## config.mk

```make
export PLATFORM = asap7
export DESIGN_NAME = mem_arbiter
export DESIGN_NICKNAME = d
export VERILOG_FILES = /design/src/rtl/mem_arbiter.sv
export SDC_FILE = /design/constraint.sdc
export NUM_CORES = 1
export LEC_CHECK = 0
export BUFFER_PORTS_ARGS = -buffer_cell BUFx2_ASAP7_75t_R
export CAP_MARGIN = 20
export CORE_MARGIN = 1
export CORE_UTILIZATION = 45
export CORNER = WC
export DETAILED_ROUTE_END_ITERATION = 7
export GPL_TIMING_DRIVEN = 0
export PLACE_DENSITY = 0.76
export SLEW_MARGIN = 15
export SYNTH_ARGS = -nofsm -noshare
export SYNTH_HDL_FRONTEND = slang
export SYNTH_SLANG_ARGS = --single-unit
export TNS_END_PERCENT = 10
```

## constraint.sdc

```tcl
# times in ps, capacitances in fF
create_clock -name clk -period 535 [get_ports clk]
set_input_delay 53.5 -clock clk [delete_from_list [all_inputs] [get_ports clk]]
set_output_delay 53.5 -clock clk [all_outputs]
set_load 2 [all_outputs]
```

## src/rtl/mem_arbiter.sv

```systemverilog
// Data memory array with a shared write port: the core store port (never stalled,
// buffered through an in-order FIFO) and an external valid/ready port with a starvation bound.
module mem_arbiter #(
    parameter int  NUM_MEM      = 16,
    parameter int  REG_WIDTH    = 32,
    parameter int  FIFO_DEPTH   = 4,
    parameter int  STARVE_LIMIT = 4,
    localparam int MEM_SELECT   = $clog2(NUM_MEM),
    localparam int CNT_W        = $clog2(FIFO_DEPTH) + 1
) (
    input  logic                           clk,
    input  logic                           rst,
    input  logic                           i_core_store_enable,
    input  logic [MEM_SELECT-1:0]          i_core_store_select,
    input  logic [REG_WIDTH-1:0]           i_core_store_word,
    input  logic                           i_ext_valid,
    output logic                           o_ext_ready,
    input  logic [MEM_SELECT-1:0]          i_ext_select,
    input  logic [REG_WIDTH-1:0]           i_ext_word,
    output logic [NUM_MEM*REG_WIDTH-1:0]   o_mem,
    output logic [CNT_W-1:0]               o_fifo_count,
    output logic                           o_busy,
    output logic                           o_overflow
);

    localparam int PTR_W    = $clog2(FIFO_DEPTH);
    localparam int STARVE_W = $clog2(STARVE_LIMIT + 1);

    logic [REG_WIDTH-1:0]  mem_q [NUM_MEM];
    logic [MEM_SELECT-1:0] fifo_sel  [FIFO_DEPTH];
    logic [REG_WIDTH-1:0]  fifo_word [FIFO_DEPTH];

    logic [PTR_W-1:0]    rd_ptr_q, wr_ptr_q;
    logic [CNT_W-1:0]    count_q, count_next;
    logic [STARVE_W-1:0] starve_q, starve_next;
    logic                overflow_q;

    logic                  starve_grant, fifo_empty, fifo_full, ext_xfer;
    logic                  wr_en, push_req, push_ok, pop, drop;
    logic [MEM_SELECT-1:0] wr_sel;
    logic [REG_WIDTH-1:0]  wr_word;

    assign starve_grant = (starve_q == STARVE_W'(STARVE_LIMIT));
    assign fifo_empty   = (count_q == '0);
    assign fifo_full    = (count_q == CNT_W'(FIFO_DEPTH));
    // Ready never looks at i_ext_valid, so the requester may wait on it freely.
    assign o_ext_ready  = starve_grant || (fifo_empty && !i_core_store_enable);
    assign ext_xfer     = i_ext_valid && o_ext_ready;

    // Write-source selection; exactly one array write per cycle at most.
    always_comb begin
        wr_en    = 1'b0;
        wr_sel   = '0;
        wr_word  = '0;
        push_req = 1'b0;
        pop      = 1'b0;
        if (starve_grant && i_ext_valid) begin
            wr_en    = 1'b1;
            wr_sel   = i_ext_select;
            wr_word  = i_ext_word;
            push_req = i_core_store_enable;
        end else if (!fifo_empty) begin
            wr_en    = 1'b1;
            wr_sel   = fifo_sel[rd_ptr_q];
            wr_word  = fifo_word[rd_ptr_q];
            pop      = 1'b1;
            push_req = i_core_store_enable;
        end else if (i_core_store_enable) begin
            wr_en    = 1'b1;
            wr_sel   = i_core_store_select;
            wr_word  = i_core_store_word;
        end else if (i_ext_valid) begin
            wr_en    = 1'b1;
            wr_sel   = i_ext_select;
            wr_word  = i_ext_word;
        end
    end

    // A full FIFO still accepts a push in a cycle that also pops.
    assign push_ok = push_req && (!fifo_full || pop);
    assign drop    = push_req && !push_ok;

    always_comb begin
        count_next = count_q;
        case ({push_ok, pop})
            2'b10:   count_next = count_q + CNT_W'(1);
            2'b01:   count_next = count_q - CNT_W'(1);
            default: count_next = count_q;
        endcase
    end

    always_comb begin
        starve_next = starve_q;
        if (!i_ext_valid || ext_xfer) begin
            starve_next = '0;
        end else if (!starve_grant) begin
            starve_next = starve_q + STARVE_W'(1);
        end
    end

    always_ff @(posedge clk) begin
        if (!rst) begin
            for (int k = 0; k < NUM_MEM; k++) begin
                mem_q[k] <= '0;
            end
            rd_ptr_q   <= '0;
            wr_ptr_q   <= '0;
            count_q    <= '0;
            starve_q   <= '0;
            overflow_q <= 1'b0;
        end else begin
            if (wr_en) begin
                mem_q[wr_sel] <= wr_word;
            end
            if (push_ok) begin
                wr_ptr_q <= wr_ptr_q + PTR_W'(1);
            end
            if (pop) begin
                rd_ptr_q <= rd_ptr_q + PTR_W'(1);
            end
            count_q  <= count_next;
            starve_q <= starve_next;
            if (drop) begin
                overflow_q <= 1'b1;
            end
        end
    end

    // Entry storage needs no reset; occupancy is tracked by the pointers and count.
    always_ff @(posedge clk) begin
        if (rst && push_ok) begin
            fifo_sel[wr_ptr_q]  <= i_core_store_select;
            fifo_word[wr_ptr_q] <= i_core_store_word;
        end
    end

    for (genvar g = 0; g < NUM_MEM; g++) begin : g_mem_out
        assign o_mem[g*REG_WIDTH +: REG_WIDTH] = mem_q[g];
    end

    assign o_fifo_count = count_q;
    assign o_busy       = !fifo_empty;
    assign o_overflow   = overflow_q;

endmodule

```

Word-level counts from Yosys, hierarchy flattened --
Memory sizes are Yosys's and may differ from the RTL's. A register that Yosys moved wholly into a read port is not among the register bits. Cells that the tools add are included.
Word-level totals: logic and storage cells 66, bits in writable memories 656, output and inout port bits 518, bits in latches 0, flip-flop bits (word level) 11, memory bits (read-only) 0, memories kept 3, bits of input ports 76
Operators by class: equal/unequal tests 4, bitwise operators 1, multiply operators 0, shift-type cells 0, add/subtract/negate cells 5, divide/modulo/power cells 0, reduce and logical (&&, ||, !) cells 18, multiplexer cells 30, $lt $le $gt $ge 0
Memories:
- mem_q | depth 16, bits a word 32, rd ports 16, clocked after Yosys merged registers in 0, wr ports 16, line 29 | logic [REG_WIDTH-1:0] mem_q [NUM_MEM];
- fifo_word | depth 4, bits a word 32, rd ports 1, clocked after Yosys merged registers in 1, wr ports 1, line 31 | logic [REG_WIDTH-1:0] fifo_word [FIFO_DEPTH];
- fifo_sel | depth 4, bits a word 4, rd ports 1, clocked after Yosys merged registers in 1, wr ports 1, line 30 | logic [MEM_SELECT-1:0] fifo_sel [FIFO_DEPTH];
Operator list (number):
- $mux W32 | 5
- $reduce_or A32 Y1 | 1
- $mux W4 | 5
- $mux W1 | 15
- $mux W2 | 4
- $add A3 B1 Y3 const B | 2
- $eq A3 B3 Y1 const B | 2
- $logic_and A1 B1 Y1 | 6
- $pmux W3 S2 | 1
- $logic_not A1 Y1 | 5
- $add A2 B1 Y2 const B | 2
- $logic_not A3 Y1 | 1
- $logic_or A1 B1 Y1 | 3
- $sub A3 B1 Y3 const B | 1
- $eq A2 B1 Y1 const B | 1
- $eq A2 B2 Y1 const B | 1
- $reduce_bool A2 Y1 | 1
- $reduce_or A2 Y1 | 1
- $not A1 Y1 | 1

Longest topological paths before layout --
Gate-level depths: netlist (run 1).
word-level depth 9, gate-level depth with buffers 12, mapped depth without buffers 9

Worst setup path after synthesis (run 1) --
OpenSTA, ideal clock, no wires.
kind register to register, from register with a tool-made name, to memory mem_q[0][21], path slack -36.5 ps, arrival time 562.3 ps, cell stages (with the launch flop) 11, data required time 525.8 ps, setup time 9.2 ps, buffers on the path 3, clock period less this slack 571.5 ps, cell sequence DFFHQNx1 BUFx2 NAND2x1 OA211x2 OR4x1 AO21x1 BUFx2 OR4x1 BUFx6f AND3x1 AO21x2
RTL lines (line):
- to (decl) | 29

==> impl_metrics.py, run 1 <==
metrics = {
    "sta": {
        "rsz0062_at_grt": "yes",
        "hold_slack_ps": 11.7,
        "maxSlewViolCount": 0,
        "setup_viol_count_final": 626,
        "finClkSkew_ps": 14.8,
        "fin_setup_tns_ps": -24170,
        "relSlewSlack_pct": 54.2,
        "fin_ws_ps": -62.1,
        "fin_crit_sh_pct": 112,
        "post-route-min-period_ps": 597,
        "hold_violations": 0,
        "worst_pin_slew_ps": 147,
        "fmax_mhz": 1670,
    },
    "clocking": {
        "cts_sinks": 669,
        "cts-htree-levels": 2,
        "cts_root_buffer": "BUFx8",
        "clkLatencyLatePin_ps": 138,
        "cts_tree": "done",
        "clk_path_buf_depth": 3,
        "clk_pin_slew_worst_paths_ps": 24,
        "cts_buffers": 38,
    },
    "synth": {
        "synthCells": 3169,
        "ys_seq_elements": 669,
        "synthArstFlopShare_pct": 0,
        "ys_types": 36,
        "syn_area_um2": 399,
        "synthesis.nets": 3245,
        "synth_flop_cell": "DFFHQNx1",
        "yosys_warnings": 1,
        "synth_seq_area_share_pct": 48.9,
        "synth.avg_cell_area_um2": 0.126,
    },
    "place": {
        "portBuffers": 592,
        "gp_congestion": 0.604,
        "dp_slack_ps": -121,
        "dp_hpwl_um": 9330,
    },
    "global_route": {
        "grt_overflow": 0,
        "first_global_vias": 28000,
        "grt_start_max_net_pins": 24,
        "grt_pass1_wl_um": 17400,
        "grt_usage_pct": 14.2,
    },
    "critical_path": {
        "crit_type": "flop to flop",
        "start_kind": "flop",
        "critPathArrivalTime_ps": 721,
        "cp.required_ps": 659,
        "worst-path-max-fanout": 10,
        "critPathCaptureType": "flop",
    },
    "run_status": {
        "violations": "setup timing",
        "status": "complete, but fails checks",
    },
    "final_layout": {
        "layout_common_cells": "BUFx2, DFFHQNx1, INVx1",
        "fin_nets": 4011,
        "insertedDiodeCount": 0,
        "drive_above_1_share_pct": 37.5,
        "final_common_cell": "BUFx2",
        "area_growth_pct": 20.7,
    },
    "routing": {
        "vias": 31800,
        "ant_nets": 0,
        "wire_per_inst_um": 2.95,
        "drc_errors": 0,
        "dr.pass1.iters": 4,
        "wl_um": 12500,
        "drtIter0Drc": 738,
        "vias_per_cell": 7.52,
    },
    "floorplan": {
        "core_area_um2": 874,
        "rows": 109,
        "num_io_pins": 594,
        "start_util_pct": 45.6,
        "die_area_um2": 1010,
        "die_x_um": 31.8,
        "die_h_um": 31.8,
    },
    "power_and_ir_drop": {
        "power_density_nw_per_um2": 6950,
        "ir_drop_uv": 2840,
        "p_leak_nw": 7200,
        "total_power_w": 0.00335,
    },
    "min_path": {
        "min_path_type": "input pin to flop",
    },
    "job": {
        "cap_viol_max_count": 0,
    },
}
-- Yosys cell counts, types with 4 or more instances --
cell type / number / area share, %
OR2x2: 34 / 0.75
NAND2x1: 45 / 0.99
AND3x1: 487 / 11
BUFx6f: 41 / 1.5
BUFx3: 7 / 0.15
XNOR2x2: 4 / 0.16
AO21x2: 264 / 6.8
NOR2x1: 153 / 3.4
OR4x1: 6 / 0.15
OA211x2: 38 / 1.1
OA21x2: 5 / 0.13
AO222x2: 30 / 1.3
AO21x1: 402 / 8.8
BUFx2: 210 / 3.8
OR3x1: 39 / 0.86
AND4x1: 8 / 0.20
AND2x2: 28 / 0.61
OAI21x1: 69 / 2.0
INVx1: 595 / 6.5
OR4x2: 11 / 0.32
DFFHQNx1: 669 / 49
-- metrics by stage --
step / instance area, um2 / util, % / cells
finish: 482 / 55.1 / 4234
global placement: 450 / 51.5 / 4034
floorplan: 399 / - / 3169
global route: 482 / 55.1 / 4234
detailed placement: 450 / 51.5 / 4034
CTS: 479 / 54.8 / 4223
-- worst max-delay path, cell delays in order, from the launching register on --
cell      delay [ps]
DFFHQNx1          93
BUFx6f            44
NAND2x1           15
OA211x2           53
OR3x1             54
AO22x1            58
BUFx6f            41
OR4x2             98
BUFx6f            48
AND3x1            31
AO21x2            38
-- final cells by class --
class / instances / area [um2]
clock buffers: 59 / 14.9
well taps: 273 / 7.96
clock inverters: 7 / 1.01
repair buffers: 727 / 54.6
fillers: 4586 / 393
multi-input cells: 1644 / 157
plain buffers: 257 / 24.8
inverters: 598 / 26.3
flip-flops and latches: 669 / 195
-- cells by family after synthesis --
logic type,count (synthesis),share of synthesized area [%]
buffers and inverters,856,12.1
DFF,669,48.9
and+or+nand+nor,815,18.1
xor gates and xnor gates,7,0.281
AOI/OAI and AO/OA,822,20.7
-- per-layer routing --
| layer | wire, um | GRT usage [%] |
|---|---|---|
| M4 | 1860 | 5.25 |
| M7 | 0 | 0 |
| M5 | 487 | 3.26 |
| M6 | 5 | 0 |
| M3 | 5970 | 29.4 |
| M2 | 4160 | 31.2 |
-- repair_timing --
action / in CTS / in global routing
cloned: 13 / 4
pin swaps: 17 / 10
gates resized for setup: 154 / 43
hold buffers: 73 / 0
endpoints found under the setup margin: 656 / 656
setup buffers: 37 / 8
endpoints found under the hold margin: 147 / 0
-- state kept, by name (all words and copies together) (netlist names), named ones only --
signal,count
o_fifo_count,3
o_overflow,1
rd_ptr_q,2
fifo_sel,16
wr_ptr_q,2
fifo_word,128
starve_q,3
mem_q,512
-- where the power goes --
group / switching (W) / total (W) / internal [W]
clock network: 0.000407 / 0.000863 / 0.000456
logic: 0.000515 / 0.000952 / 0.000432
registers: 0.0000834 / 0.00153 / 0.00145
total: 0.00100 / 0.00335 / 0.00233
-- worst paths after layout --
| kind | from | to | slack, ps | cells past startpoint |
|---|---|---|---|---|
| hold / removal | i_core_store_word[24] | fifo_word[3][24] | 12 | 4 |
| hold reg to reg | o_overflow | o_overflow | 79 | 1 |
| setup reg to reg | flop | mem_q[8][2] | -62 | 10 |
| setup / recovery | flop | mem_q[8][2] | -62 | 10 |
Power figures use the tool's default switching activity.
==> run 2: changes to the inputs <==
SKIP_CTS_REPAIR_TIMING = 1   (was default)
TNS_END_PERCENT = default   (was 10)
==> impl_metrics.py, run 2 (synthesis gave the netlist of run 1 again) <==
metrics = {
    "run_status": {
        "status": "complete, but fails checks",
        "violations": "setup timing",
    },
    "floorplan": {
        "rows": 109,
        "die_area_um2": 1010,
        "die_h_um": 31.8,
        "start_util_pct": 45.6,
        "core_area_um2": 874,
        "num_io_pins": 594,
        "die_x_um": 31.8,
    },
    "sta": {
        "setup_viol_count_final": 655,
        "rsz0062_at_grt": "yes",
        "fin_ws_ps": -85.0,
        "hold_violations": 0,
        "worst_pin_slew_ps": 139,
        "post-route-min-period_ps": 620,
        "finClkSkew_ps": 14.7,
        "fin_crit_sh_pct": 116,
        "maxSlewViolCount": 0,
        "relSlewSlack_pct": 56.5,
        "fmax_mhz": 1610,
    },
    "routing": {
        "wire_per_inst_um": 2.93,
        "vias_per_cell": 7.56,
        "drc_errors": 0,
        "drtIter0Drc": 743,
        "dr.pass1.iters": 4,
        "ant_nets": 0,
        "wl_um": 12400,
        "vias": 32100,
    },
    "power_and_ir_drop": {
        "p_leak_nw": 7260,
        "pwr-share-clk_pct": 26.1,
        "ir_drop_uv": 2580,
        "internal_power_w": 0.00233,
        "p_sw_w": 0.00101,
        "p_sw_share_pct": 30.2,
        "pwr-share-seq_pct": 45.7,
        "power.share.combinational_pct": 28.3,
        "total_power_w": 0.00335,
        "power_density_nw_per_um2": 6940,
    },
    "min_path": {
        "min_path_type": "input pin to flop",
    },
    "clocking": {
        "cts-htree-levels": 2,
        "clk_path_buf_depth": 3,
        "cts_sinks": 669,
        "clk_pin_slew_worst_paths_ps": 24,
        "cts_buffers": 38,
        "cts_root_buffer": "BUFx8",
        "cts_tree": "done",
        "clkLatencyLatePin_ps": 139,
    },
    "global_route": {
        "grt_usage_pct": 13.8,
        "grt_start_max_net_pins": 24,
        "first_global_vias": 27000,
        "grt_pass1_wl_um": 16900,
        "grt_overflow": 0,
    },
    "critical_path": {
        "max_stage_delay_ps": 99,
        "start_kind": "flop",
        "crit_type": "flop to flop",
        "worst-path-max-fanout": 10,
        "crit_family": "simple AND/OR/NAND/NOR gates",
        "critPathCaptureType": "flop",
        "cp.required_ps": 659,
        "slowest_stage": "OR4x2",
        "cp_cell_sequence": "BUFx6f -> AND3x4 -> INVx6 -> OA22x2 -> INVx4 -> AND3x4 -> AO221x1 -> BUFx6f -> OR4x2 -> BUFx6f -> AND3x1 -> AO21x2",
        "path_buf_inv": 5,
        "cpMostUsedCell": "BUFx6f",
        "critPathArrivalTime_ps": 744,
    },
    "final_layout": {
        "fin_util_pct": 55.3,
        "fill_cells": 4490,
        "drive_above_1_share_pct": 37.7,
        "largestRegisters": "mem_q x512, fifo_word x128, fifo_sel x16",
        "fin_nets": 4025,
        "largest_reg_flops": 512,
        "largest-register": "mem_q",
        "final_common_cell": "BUFx2",
        "area_growth_pct": 21.1,
        "stdcell_count": 4249,
        "layout_common_cells": "BUFx2, DFFHQNx1, INVx1",
        "insertedDiodeCount": 0,
    },
    "job": {
        "cap_viol_max_count": 0,
    },
    "place": {
        "dp_hpwl_um": 9320,
        "dp_slack_ps": -126,
        "gp_congestion": 0.602,
        "portBuffers": 592,
        "dp_cells": 4034,
    },
}
run 2: cell count changes in the layout (fill, tap and decap cells not counted), sizes merged:
cell | previous run | this run
BUF | 1043 | 1054
CKINVDC | 2 | 1
INV | 603 | 608
run 2: per-stage QoR:
step | hold slack (ps) | setup TNS [ps] | area [um2]
final | 9.28 | -38696 | 483
after detailed placement | 81.1 | -57370 | 451
after floorplan | 66.2 | -12914 | 400
after global routing | 6.18 | -45366 | 483
after global placement | 80.2 | -56469 | 451
after CTS | -48.7 | -63632 | 467
run 2: power groups by stage:
| stage | Clock [W] | Sequential [W] | Combinational (W) |
|---|---|---|---|
| after global routing | 0.000905 | 0.00154 | 0.000983 |
| after floorplan | 0 | 0.00156 | 0.000655 |
| after global placement | 0 | 0.00157 | 0.000880 |
| after detailed placement | 0 | 0.00157 | 0.000886 |
| final | 0.000874 | 0.00153 | 0.000948 |
| after CTS | 0.000871 | 0.00153 | 0.000889 |
run 2: tightest hold or removal path, stage by stage:
cell and delay (ps):
BUFx2 23, BUFx2 29, BUFx2 32, AO21x1 32
run 2: cell type report:
| cell class | instances | area (um2) | area share (%) |
|---|---|---|---|
| Timing Repair Buffer | 740 | 56.3 | 11.7 |
| Clock buffer | 56 | 14.7 | 3.05 |
| Tap cell | 273 | 7.96 | 1.65 |
| Multi-Input combinational cell | 1644 | 157 | 32.4 |
| Sequential cell | 669 | 195 | 40.4 |
| Inverter | 598 | 26.3 | 5.45 |
| Buffer | 258 | 24.8 | 5.13 |
| Clock inverter | 11 | 1.24 | 0.257 |
run 2: final timing paths:
check             slack [ps]          endpoint             startpoint  cells after the start
setup / recovery         -85     mem_q[12][18]        o_fifo_count[2]                     12
hold / removal             9  fifo_word[0][22]  i_core_store_word[22]                      4
setup reg to reg         -85     mem_q[12][18]        o_fifo_count[2]                     12
hold reg to reg           80        o_overflow             o_overflow                      1
run 2: metal layers:
| metal | routed length (um) | global-route usage (%) | vias up |
|---|---|---|---|
| M3 | 5980 | 28.4 | 2757 |
| M4 | 1880 | 5.69 | 419 |
| M1 | - | - | 11800 |
| M7 | 0 | 0 | - |
| M6 | 4 | 0 | 0 |
| M5 | 478 | 3.27 | 6 |
| M2 | 4090 | 29.8 | 17100 |
==> run 3: changes to the inputs <==
ABC_AREA = 1   (was default)
CORE_UTILIZATION = 43   (was 45)
GPL_ROUTABILITY_DRIVEN = 0   (was default)
PLACE_DENSITY = 0.73   (was 0.76)
==> impl_metrics.py, run 3 <==
metrics = {
    "clocking": {
        "cts_tree": "done",
        "cts_root_buffer": "BUFx8",
        "cts_buffers": 39,
        "cts_sinks": 669,
        "clkLatencyLatePin_ps": 145,
        "clk_pin_slew_worst_paths_ps": 23,
        "clk_path_buf_depth": 3,
        "cts-htree-levels": 2,
    },
    "power_and_ir_drop": {
        "p_sw_share_pct": 45.1,
        "power.share.combinational_pct": 55.5,
        "internal_power_w": 0.00354,
        "p_leak_nw": 7880,
        "pwr-share-clk_pct": 14.9,
        "p_sw_w": 0.00291,
        "power_density_nw_per_um2": 11500,
        "ir_drop_uv": 5930,
        "pwr-share-seq_pct": 29.6,
    },
    "routing": {
        "ant_nets": 0,
        "route.m3.wl_um": 6760,
        "wire_per_inst_um": 3.14,
        "vias": 32800,
        "drc_errors": 0,
        "dr_wl_m4_um": 1740,
        "dr.pass1.iters": 4,
        "drtIter0Drc": 502,
        "m2Wirelength_um": 4950,
        "vias_per_cell": 7.44,
        "wl_um": 13900,
    },
    "synth": {
        "synthArstFlopShare_pct": 0,
        "synth_flop_cell": "DFFHQNx1",
        "synth_fa_ha_area_share_pct": 0,
        "ys_types": 31,
        "ys_seq_elements": 669,
        "synth-simple-area-share_pct": 24.6,
        "synth_xor_xnor_area_share_pct": 0.0355,
        "synthesis.nets": 3268,
        "yosys-top-cells-area": "DFFHQNx1, NAND3x1, OAI21x1",
        "synthMostInstantiatedCell": "DFFHQNx1",
        "synth_seq_area_share_pct": 43.2,
        "synth_top_area_cell": "DFFHQNx1",
        "synth_commonest_cells": "DFFHQNx1, OAI21x1, INVx1",
        "synth.avg_cell_area_um2": 0.141,
        "syn_area_um2": 451,
        "synth_compound_area_share_pct": 22.0,
        "synth_comb_area_leader": "simple AND/OR/NAND/NOR gates",
        "yosys_warnings": 1,
        "synthCells": 3192,
        "synth_top_area_share_pct": 43.2,
    },
    "global_route": {
        "grt_start_max_net_pins": 25,
        "grt_overflow": 0,
        "grt_usage_pct": 13.1,
        "grt_pass1_wl_um": 18700,
        "first_global_vias": 27900,
    },
    "sta": {
        "finClkSkew_ps": 14.7,
        "relSlewSlack_pct": 53.8,
        "worst_pin_slew_ps": 148,
        "hold_violations": 0,
        "rsz0062_at_grt": "yes",
        "fin_ws_ps": -44.8,
        "fin_crit_sh_pct": 108,
        "fmax_mhz": 1720,
        "fin_setup_tns_ps": -14113,
        "maxSlewViolCount": 0,
        "post-route-min-period_ps": 580,
        "setup_viol_count_final": 597,
        "hold_slack_ps": 6.85,
    },
    "critical_path": {
        "crit_family": "simple AND/OR/NAND/NOR gates",
        "critPathCaptureType": "flop",
        "cp.required_ps": 663,
        "crit_type": "flop to flop",
        "cp_cell_sequence": "NAND3x2 -> OAI21x1 -> BUFx6f -> OAI21x1 -> NOR2x2 -> INVx2 -> NOR2x1 -> BUFx6f -> BUFx6f -> NAND3x1 -> OAI21x1",
        "regToRegSetupSlack_ps": -45,
        "rr_worst_depth": 11,
        "critPathArrivalTime_ps": 708,
        "path_buf_inv": 4,
        "worst-path-max-fanout": 10,
        "r2r-end": "mem_q[7][18]",
        "crit_cells": 11,
        "max_stage_delay_ps": 107,
        "slowest_stage": "DFFHQNx1",
        "reg2reg_from": "starve_q[0]",
        "start_kind": "flop",
        "startpoint": "starve_q[0]",
        "crit_end": "mem_q[7][18]",
    },
    "final_layout": {
        "stdcell_count": 4411,
        "largest_reg_flops": 512,
        "drive_above_1_share_pct": 31.9,
        "layout_common_cells": "BUFx2, DFFHQNx1, OAI21x1",
        "largest-register": "mem_q",
        "largestRegisters": "mem_q x512, fifo_word x128, fifo_sel x16",
        "final_common_cell": "BUFx2",
        "fin_nets": 4160,
        "area_growth_pct": 24.7,
        "fill_cells": 5041,
        "insertedDiodeCount": 0,
    },
    "floorplan": {
        "start_util_pct": 43.4,
        "num_io_pins": 594,
        "core_area_um2": 1040,
        "die_x_um": 34.4,
        "rows": 119,
        "die_area_um2": 1180,
        "die_h_um": 34.4,
    },
    "min_path": {
        "hold_path_startpoint": "i_core_store_word[0]",
        "min_path_type": "input pin to flop",
    },
    "place": {
        "portBuffers": 591,
        "dp_cells": 4081,
        "dp_hpwl_um": 10400,
    },
    "job": {
        "cap_viol_max_count": 0,
    },
    "run_status": {
        "violations": "setup timing",
        "status": "complete, but fails checks",
    },
}
run 3: changes by cell type after synthesis, sizes merged, moves of 20 or more:
cell   delta
AO21    -406
OA211    -38
AND3    -481
NAND3   +521
NOR2     +22
OR2      -32
AOI22    +28
NAND2    +20
AO222    -30
AO22     +31
OAI21   +478
INV      -56
OR3      -37
run 3: routing by layer:
layer  GRT usage (%)  share of wire [%]  vias to the layer above
M6             0.108               0.12                        2
M1                 -                  -                    12100
M3              26.6                 49                     2318
M4              4.58                 13                      369
M7                 0             0.0072                        -
M5              2.47                2.8                        8
M2              30.4                 36                    18000
run 3: power by group through the flow:
stage	Sequential (W)	Clock [W]	Combinational [W]
2_1_floorplan	0.00192	0	0.00226
3_3_place_gp	0.00195	0	0.00297
3_5_place_dp	0.00195	0	0.00298
4_1_cts	0.00191	0.000960	0.00299
5_1_grt	0.00192	0.000992	0.00368
6_report	0.00191	0.000962	0.00358
run 3: worst min path at each step:
stage | endpoint | slack, ps | cells after the start
global placement | mem_q[0][15] | 76 | 1
CTS | fifo_word[0][22] | -54 | 2
detailed placement | mem_q[2][5] | 77 | 1
finish | fifo_word[1][0] | 7 | 4
global route | fifo_word[0][12] | -0.1 | 4
floorplan | fifo_word[3][0] | 66 | 1
run 3: cells by family after synthesis:
kind of cell | after synthesis
and+or+nand+nor | 816
xor gates and xnor gates | 1
buffers and inverters | 805
AOI/OAI and AO/OA | 901
DFF | 669
run 3: worst reg2reg max path, delay by kind of cell, from the launching register on:
kind                   cells  stage delay, ps
flip-flops                 1             107
AO/OA/AOI/OAI              3              99
buffers and inverters      4             178
AND/OR/NAND/NOR            4             183
run 3: cell type report:
class                           instances  area [um2]  area share, %
Multi-Input combinational cell       1718         214           38.0
Sequential cell                       669         195           34.7
Timing Repair Buffer                  851        67.4           12.0
Buffer                                263        35.3           6.28
Inverter                              542        23.9           4.25
Clock buffer                           63        17.0           3.02
Tap cell                              298        8.69           1.54
Clock inverter                          7        1.41          0.251
run 3: stage by stage:
step / utilization, % / cell area (um2) / worst slack [ps] / total power [W]
2_1_floorplan: - / 451 / 8.87 / 0.00418
3_3_place_gp: 48.4 / 503 / -112 / 0.00492
3_5_place_dp: 48.4 / 503 / -116 / 0.00493
4_1_cts: 50.2 / 522 / -121 / 0.00585
5_1_grt: 54.1 / 563 / -56.8 / 0.00660
6_report: 54.1 / 563 / -44.8 / 0.00645
